===== src/rtl/div_share_arbiter_if.sv =====
// Bundle of requester-side and divider-side signals around the shared divider
// arbiter.
//   slave  : the arbiter. It takes req/x/y and divider responses, and drives the
//            acks, results and divider commands.
//   master : the environment, meaning the requesters plus the divider unit.
// Requester side : req0/req1, x0/y0/x1/y1 -> ack0/ack1, q_out, r_out, err_out,
//                  tmo_out, busy
// Divider side   : div_go, div_x, div_y -> div_done, div_err, div_q, div_r
interface div_share_arbiter_if #(
    parameter int unsigned WIDTH = 4
);
    logic             req0;
    logic             req1;
    logic [WIDTH-1:0] x0;
    logic [WIDTH-1:0] y0;
    logic [WIDTH-1:0] x1;
    logic [WIDTH-1:0] y1;
    logic             ack0;
    logic             ack1;
    logic [WIDTH-1:0] q_out;
    logic [WIDTH-1:0] r_out;
    logic             err_out;
    logic             tmo_out;
    logic             busy;
    logic             div_go;
    logic [WIDTH-1:0] div_x;
    logic [WIDTH-1:0] div_y;
    logic             div_done;
    logic             div_err;
    logic [WIDTH-1:0] div_q;
    logic [WIDTH-1:0] div_r;

    modport slave (
        input  req0, req1, x0, y0, x1, y1, div_done, div_err, div_q, div_r,
        output ack0, ack1, q_out, r_out, err_out, tmo_out, busy, div_go, div_x, div_y
    );

    modport master (
        output req0, req1, x0, y0, x1, y1, div_done, div_err, div_q, div_r,
        input  ack0, ack1, q_out, r_out, err_out, tmo_out, busy, div_go, div_x, div_y
    );
endinterface


===== src/rtl/div_share_arbiter.sv =====
// Round-robin arbiter that shares one sequential divider between two requesters.
// It latches the winner's operands, pulses div_go, and waits for div_done. A
// watchdog bounds that wait. The result is then returned with a one-cycle ack.
// Ports:
//   CLK : rising-edge clock
//   rst : asynchronous active-high reset
//   bus : div_share_arbiter_if.slave carrying the requester and divider signals
// Every output is registered. The q/r/err/tmo results hold from one RESP to the
// next.
module div_share_arbiter #(
    parameter int unsigned WIDTH   = 4,
    parameter int unsigned TIMEOUT = 31  // 1..255
) (
    input logic                CLK,
    input logic                rst,
    div_share_arbiter_if.slave bus
);

    typedef enum logic [1:0] {StIdle, StIssue, StWait, StResp} state_t;

    localparam logic [7:0] WdLast = 8'(TIMEOUT - 1);

    state_t           state;
    logic             gnt;
    logic             last;
    logic [7:0]       wd;
    logic             winner;

    logic             ack0_q;
    logic             ack1_q;
    logic [WIDTH-1:0] q_q;
    logic [WIDTH-1:0] r_q;
    logic             err_q;
    logic             tmo_q;
    logic             busy_q;
    logic             go_q;
    logic [WIDTH-1:0] x_q;
    logic [WIDTH-1:0] y_q;

    // On a tie the requester that was not served last wins. A lone request
    // always wins.
    always_comb begin
        winner = bus.req1;
        if (bus.req0 && bus.req1) begin
            winner = ~last;
        end
    end

    always_ff @(posedge CLK or posedge rst) begin
        if (rst) begin
            state  <= StIdle;
            gnt    <= 1'b0;
            last   <= 1'b1;
            wd     <= 8'd0;
            ack0_q <= 1'b0;
            ack1_q <= 1'b0;
            q_q    <= '0;
            r_q    <= '0;
            err_q  <= 1'b0;
            tmo_q  <= 1'b0;
            busy_q <= 1'b0;
            go_q   <= 1'b0;
            x_q    <= '0;
            y_q    <= '0;
        end else begin
            unique case (state)
                StIdle: begin
                    if (bus.req0 || bus.req1) begin
                        gnt    <= winner;
                        x_q    <= winner ? bus.x1 : bus.x0;
                        y_q    <= winner ? bus.y1 : bus.y0;
                        go_q   <= 1'b1;
                        busy_q <= 1'b1;
                        state  <= StIssue;
                    end
                end
                StIssue: begin
                    go_q  <= 1'b0;
                    wd    <= 8'd0;
                    state <= StWait;
                end
                StWait: begin
                    wd <= wd + 8'd1;
                    // Done takes priority over the watchdog firing on the same edge.
                    if (bus.div_done) begin
                        q_q    <= bus.div_q;
                        r_q    <= bus.div_r;
                        err_q  <= bus.div_err;
                        tmo_q  <= 1'b0;
                        ack0_q <= ~gnt;
                        ack1_q <= gnt;
                        state  <= StResp;
                    end else if (wd == WdLast) begin
                        q_q    <= '0;
                        r_q    <= '0;
                        err_q  <= 1'b1;
                        tmo_q  <= 1'b1;
                        ack0_q <= ~gnt;
                        ack1_q <= gnt;
                        state  <= StResp;
                    end
                end
                StResp: begin
                    ack0_q <= 1'b0;
                    ack1_q <= 1'b0;
                    last   <= gnt;
                    busy_q <= 1'b0;
                    state  <= StIdle;
                end
                default: state <= StIdle;
            endcase
        end
    end

    assign bus.ack0    = ack0_q;
    assign bus.ack1    = ack1_q;
    assign bus.q_out   = q_q;
    assign bus.r_out   = r_q;
    assign bus.err_out = err_q;
    assign bus.tmo_out = tmo_q;
    assign bus.busy    = busy_q;
    assign bus.div_go  = go_q;
    assign bus.div_x   = x_q;
    assign bus.div_y   = y_q;

endmodule


===== src/flat_wrapper.sv =====
// flat-port wrapper written by rule: the top's interface ports become plain ports
module div_share_arbiter_flat 
#(
    parameter int unsigned WIDTH   = 4,
    parameter int unsigned TIMEOUT = 31           
)
  (CLK, rst, bus_req0, bus_req1, bus_x0, bus_y0, bus_x1, bus_y1, bus_div_done, bus_div_err, bus_div_q, bus_div_r, bus_ack0, bus_ack1, bus_q_out, bus_r_out, bus_err_out, bus_tmo_out, bus_busy, bus_div_go, bus_div_x, bus_div_y);
  div_share_arbiter_if #(.WIDTH(WIDTH)) bus_i ();
  input logic CLK;
  input logic rst;
  input wire logic [$bits(bus_i.req0)-1:0] bus_req0;
  input wire logic [$bits(bus_i.req1)-1:0] bus_req1;
  input wire logic [$bits(bus_i.x0)-1:0] bus_x0;
  input wire logic [$bits(bus_i.y0)-1:0] bus_y0;
  input wire logic [$bits(bus_i.x1)-1:0] bus_x1;
  input wire logic [$bits(bus_i.y1)-1:0] bus_y1;
  input wire logic [$bits(bus_i.div_done)-1:0] bus_div_done;
  input wire logic [$bits(bus_i.div_err)-1:0] bus_div_err;
  input wire logic [$bits(bus_i.div_q)-1:0] bus_div_q;
  input wire logic [$bits(bus_i.div_r)-1:0] bus_div_r;
  output wire logic [$bits(bus_i.ack0)-1:0] bus_ack0;
  output wire logic [$bits(bus_i.ack1)-1:0] bus_ack1;
  output wire logic [$bits(bus_i.q_out)-1:0] bus_q_out;
  output wire logic [$bits(bus_i.r_out)-1:0] bus_r_out;
  output wire logic [$bits(bus_i.err_out)-1:0] bus_err_out;
  output wire logic [$bits(bus_i.tmo_out)-1:0] bus_tmo_out;
  output wire logic [$bits(bus_i.busy)-1:0] bus_busy;
  output wire logic [$bits(bus_i.div_go)-1:0] bus_div_go;
  output wire logic [$bits(bus_i.div_x)-1:0] bus_div_x;
  output wire logic [$bits(bus_i.div_y)-1:0] bus_div_y;
  assign bus_i.req0 = bus_req0;
  assign bus_i.req1 = bus_req1;
  assign bus_i.x0 = bus_x0;
  assign bus_i.y0 = bus_y0;
  assign bus_i.x1 = bus_x1;
  assign bus_i.y1 = bus_y1;
  assign bus_i.div_done = bus_div_done;
  assign bus_i.div_err = bus_div_err;
  assign bus_i.div_q = bus_div_q;
  assign bus_i.div_r = bus_div_r;
  assign bus_ack0 = bus_i.ack0;
  assign bus_ack1 = bus_i.ack1;
  assign bus_q_out = bus_i.q_out;
  assign bus_r_out = bus_i.r_out;
  assign bus_err_out = bus_i.err_out;
  assign bus_tmo_out = bus_i.tmo_out;
  assign bus_busy = bus_i.busy;
  assign bus_div_go = bus_i.div_go;
  assign bus_div_x = bus_i.div_x;
  assign bus_div_y = bus_i.div_y;
  div_share_arbiter #(.WIDTH(WIDTH), .TIMEOUT(TIMEOUT)) u_core (.CLK(CLK), .rst(rst), .bus(bus_i));
endmodule

===== config.mk =====
export PLATFORM = asap7
export DESIGN_NAME = div_share_arbiter_flat
export DESIGN_NICKNAME = d
export VERILOG_FILES = /design/src/rtl/div_share_arbiter_if.sv /design/src/rtl/div_share_arbiter.sv /design/src/flat_wrapper.sv
export SDC_FILE = /design/constraint.sdc
export NUM_CORES = 1
export LEC_CHECK = 0
export ABC_AREA = 1
export ABC_CLOCK_PERIOD_IN_PS = 190
export BUFFER_PORTS_ARGS = -buffer_cell BUFx4_ASAP7_75t_R
export CELL_PAD_IN_SITES_DETAIL_PLACEMENT = 0
export CELL_PAD_IN_SITES_GLOBAL_PLACEMENT = 1
export CORE_ASPECT_RATIO = 0.7
export CORE_MARGIN = 0.5
export CORE_UTILIZATION = 35
export CORNER = BC
export CTS_CLUSTER_DIAMETER = 8
export DETAILED_ROUTE_END_ITERATION = 6
export PLACE_DENSITY_LB_ADDON = 0.1
export SYNTH_ARGS = -nofsm -noshare
export SYNTH_HDL_FRONTEND = slang
export SYNTH_SLANG_ARGS = --single-unit

===== constraint.sdc =====
# times in ps, capacitances in fF
create_clock -name CLK -period 190 [get_ports CLK]
set_input_delay 19 -clock CLK [delete_from_list [all_inputs] [get_ports CLK]]
set_output_delay 19 -clock CLK [all_outputs]
set_load 5 [all_outputs]

* Yosys cells after proc, flatten, opt, wreduce, memory -nomap -nowiden
Cells that the tools add are included.
** Operators by class
- $add $sub $neg :: 1
- Multiply operators :: 0
- Div/mod/pow operators :: 0
- Magnitude comparators :: 0
- Equal/unequal tests :: 6
- Shifts and indexed selects :: 0
- Muxes and demuxes :: 23
- Bitwise logic cells :: 2
- Reduce and logical (&&, ||, !) cells :: 14
** Operators by type and width (number)
- $mux 4 :: 5
- $pmux 8 s2 :: 1
- $reduce_and 2->1 :: 6
- $reduce_bool 2->1 :: 5
- $mux 1 :: 9
- $add 8x1->8 const B :: 1
- $eq 8x5->1 const B :: 1
- $pmux 1 s2 :: 4
- $pmux 2 s4 :: 1
- $mux 2 :: 3
- $eq 2x2->1 const B :: 2
- $ne 3x2->1 const B :: 1
- $eq 2x1->1 const B :: 1
- $logic_not 2->1 :: 1
- $ne 2x1->1 const B :: 1
- $not 1->1 :: 2
- $logic_and 1x1->1 :: 1
- $logic_or 1x1->1 :: 1
** Storage, ports and cells
- Register bits :: 34
- Latch bits :: 0
- Memory bits (writable) :: 0
- ROM bits :: 0
- Input bits :: 30
- Output and inout bits :: 22
- Word-level logic and storage cells :: 60
- Memories :: 0

* Logic depth before layout (Yosys ltp)
- Depth in word-level cells :: 4
- Mapped depth :: 7
- Gate-level depth less buffers :: 7

* Worst setup path before layout
Ideal clock, no wire load.
- Path type :: register to register
- From :: register u_core.state[0]
- To :: register u_core.wd[7]
- Arrival time :: 147.1 ps
- Path slack :: 28.0 ps
- Stages on the path, launching flop included :: 8
- Path buffers :: 1
- Cells stage by stage :: DFFASRHQNx1 > INVx4 > NOR2x2 > BUFx6f > NAND2x1 > OR2x2 > OAI21x1 > NAND2x2
** On the way
- Cells in the longest elaborated chain, start to end :: 2
- Elaborated cells between the ends (all ways) :: 4
** Ends and longest elaborated chain
- from (decl) :: line div_share_arbiter.sv:23 : state_t state;
- from (signal assigned) :: line div_share_arbiter.sv:51 : state <= StIdle;
- from (signal assigned) :: line div_share_arbiter.sv:74 : state <= StIssue;
- from (signal assigned) :: line div_share_arbiter.sv:80 : state <= StWait;
- $eq 2x2->1 or $eq 2x1->1 (tied branches) :: line div_share_arbiter.sv:66 : unique case (state)
- $pmux 8 s2 or $reduce_bool 2->1 (tied branches)
- to (signal assigned) :: line div_share_arbiter.sv:83 : wd <= wd + 8'd1;
- to (decl) :: line div_share_arbiter.sv:26 : logic [7:0] wd;
Parallel ways exist; a longest one is shown, timed or not.
A chain may end at the register's enable or synchronous reset.

* Worst setup path after layout
- From :: register u_core.state[1]
- To :: register u_core.wd[4]
Same word-level chain as after synthesis.

==> out/results.txt <==
Commonest non-fill, non-tap cell in the layout = BUFx4
FF/Latch Area = 12.9 um^2
Max incr delay on CP = 64 ps
CTS tree = done
Initial drt markers = 30
Synth Instances = 209
CTS sink count = 34
Power density cells = 38200 nW/um^2
Final wirelength = 498 um
Critical Path Source Type = flip-flop
Synthesis-to-layout area growth = 35.9%
Share of layout cells above drive strength 1 = 31.8%
CP cell instances = INVx1, NOR2x1, INVx1, AO21x1, AND2x2
DP HPWL = 393 um
Most frequent cells in the layout = BUFx4, INVx1, NAND2x1
Worst slew pin tran = 109 ps
First-pass GRT wire length = 816 um
Die Span X = 11.7 um
Status = finished clean
Delay-heaviest family, CP = flip-flops
Setup TNS = 0 ps
Cts hold-fix bufs = 16
Ys Warns = 1
Die area = 98.9 um^2
Placed insts = 348
Non-filler instance count after layout = 372
Clock-pin slew on the worst setup and hold paths = 24 ps
Final ANT Viol Nets = 0
Ant. Diodes = 0
CTS buffer count = 5
PortBufs = 51
Via count = 1971
Global placement routability congestion = 0.534
Core box area = 77.2 um^2
CP Max Fanout = 7
Fmax = 5.86 GHz
I/O Pins = 52
Sw Share = 42.9%
Mapped cell area = 27.9 um^2
Std cell rows = 27
M4 WL = 49 um
Avg Inst Size Synth = 0.134 um^2
H-tree levels = 2
Yosys reg bits = 34
First-pass DRT Iterations = 2
Fill count = 467
Slowest CP cell = DFFASRHQNx1
WL/cell = 1.34 um
Routed wl M3 = 208 um
Most used cell, CP = INVx1
Psw = 0.622 mW
Critical path buffers and inverters = 2
Clock Path Buffers = 2
Vias per cell = 5.30
VDD IR-drop max = 10.6 mV
Starting density of the core = 36.2%
CP Capture Type = flip-flop
Clock Root Buffer = BUFx2
GRT Util Overall = 6.66%
Combinational Power Share = 53.7%
Reg power frac = 33.2%
Rel. slew slack = 65.9%
Clock power frac = 13.1%
Final Slew Violations = 0
# resized after CTS = 0
Die Height = 8.47 um
Endpoints failing setup = 0
GRT overflow = 0
Post-CTS setup buffers = 0
Unrepaired setup endpoints after global routing = false
Footprint of the multi-input gates = 12.0 um^2
Final cycle utilization of the critical path = 89.7%
Post-route DRC = 0
Clock Latency Late Sink = 37 ps
Critical path class = reg2reg
Sequential fraction of the synthesis area = 46.2%
MaxCap Viol Count = 0
Largest net degree at the start of global routing = 21
Hold Vio Cnt, Final = 0
Worst Hold Class = in2async
Critical Path RT = 217 ps
Fin util = 49.2%
Leak pwr = 18.0 nW
NumNets Final = 347
Vias in the first global route = 1892
WL M2 = 220 um
Internal = 0.828 mW
Synth cell types = 24
WP data arrival = 198 ps
Skew final = 3.32 ps
Final worst path period need = 171 ps
[Yosys cell counts]
cell type | n | area [um^2]
AND2x2 | 3 | 0.262
AND2x4 | 1 | 0.146
AND3x1 | 3 | 0.262
AO21x1 | 15 | 1.31
AO22x1 | 2 | 0.262
AOI21x1 | 6 | 0.700
BUFx12f | 1 | 0.262
BUFx3 | 2 | 0.175
BUFx6f | 2 | 0.292
DFFASRHQNx1 | 34 | 12.9
INVx1 | 45 | 1.97
INVx2 | 3 | 0.175
INVx4 | 1 | 0.0875
NAND2x1 | 36 | 3.15
NAND2x2 | 2 | 0.292
NAND3x1 | 2 | 0.321
NOR2x1 | 18 | 1.57
NOR2x2 | 3 | 0.437
OA21x2 | 4 | 0.408
OAI21x1 | 21 | 2.45
OR2x2 | 2 | 0.175
OR4x1 | 1 | 0.102
TIEHIx1 | 1 | 0.0437
XOR2x2 | 1 | 0.160
[stage by stage]
| stage | total power, mW | setup slack [ps] | cell area (um^2) | hold slack (ps) |
|---|---|---|---|---|
| finish | 1.45 | 19.5 | 37.9 | 1.53 |
| global route | 1.50 | 15.3 | 37.9 | 0.921 |
| CTS | 1.46 | 19.3 | 37.9 | 1.46 |
| detailed placement | 1.27 | 21.0 | 35.9 | 38.3 |
| global placement | 1.26 | 23.5 | 35.9 | 38.1 |
| floorplan | 1.08 | 28.0 | 29.3 | 21.5 |
[power by group through the flow]
stage / clock [mW] / combinational, mW / sequential [mW]
detailed placement: 0 / 0.776 / 0.491
global placement: 0 / 0.774 / 0.489
floorplan: 0 / 0.597 / 0.481
finish: 0.191 / 0.778 / 0.481
CTS: 0.195 / 0.786 / 0.482
global route: 0.202 / 0.814 / 0.487
[final cells by class]
cell class              count  share of cell area, %
inverters                  49                   5.88
flip-flops and latches     34                   34.0
repair buffers             73                   18.2
clock buffers               8                   2.23
well taps                  54                   4.15
multi-input cells         120                   31.7
tie cells                  34                   3.92
[registers in the layout, summed over array words and instances, names as in the netlist, 2 cells and up]
register          cells
u_core.wd             8
u_core.bus.div_x      4
u_core.bus.div_y      4
u_core.bus.q_out      4
u_core.bus.r_out      4
u_core.state          2
[path summary, 6_finish.rpt]
kind	startpoint	end	slack, ps	cells after the start
max	u_core.state[1]	u_core.wd[4]	19	5
min	rst	u_core.bus.q_out[0]	2	3
max reg2reg	u_core.state[1]	u_core.wd[4]	19	5
min reg2reg	u_core.bus.q_out[2]	u_core.bus.q_out[2]	38	1
max in group asynchronous	rst	u_core.last	153	3
min in group CLK	bus_div_done	u_core.bus.err_out	7	3
[routing by layer]
metal  part of all wire [%]  up-vias  GRT usage [%]
M1                        -      810              -
M2                       44     1041           16.4
M3                       42       88           11.1
M4                      9.8       32           2.86
M5                      4.0        0           2.50
M6                        0        0              0
M7                        0        -              0
[tightest hold or removal path, stage by stage]
cell and delay (ps):
BUFx4 16, INVx1 7, BUFx3 22
[logic make-up after synthesis]
logic type	share of synthesized area [%]
AO/OA/AOI/OAI	18.4
XOR/XNOR	0.575
buffers and inverters	10.6
flip-flops	46.2
other	0.157
AND/OR/NAND/NOR	24.1
(Power assumes the default switching activity.)
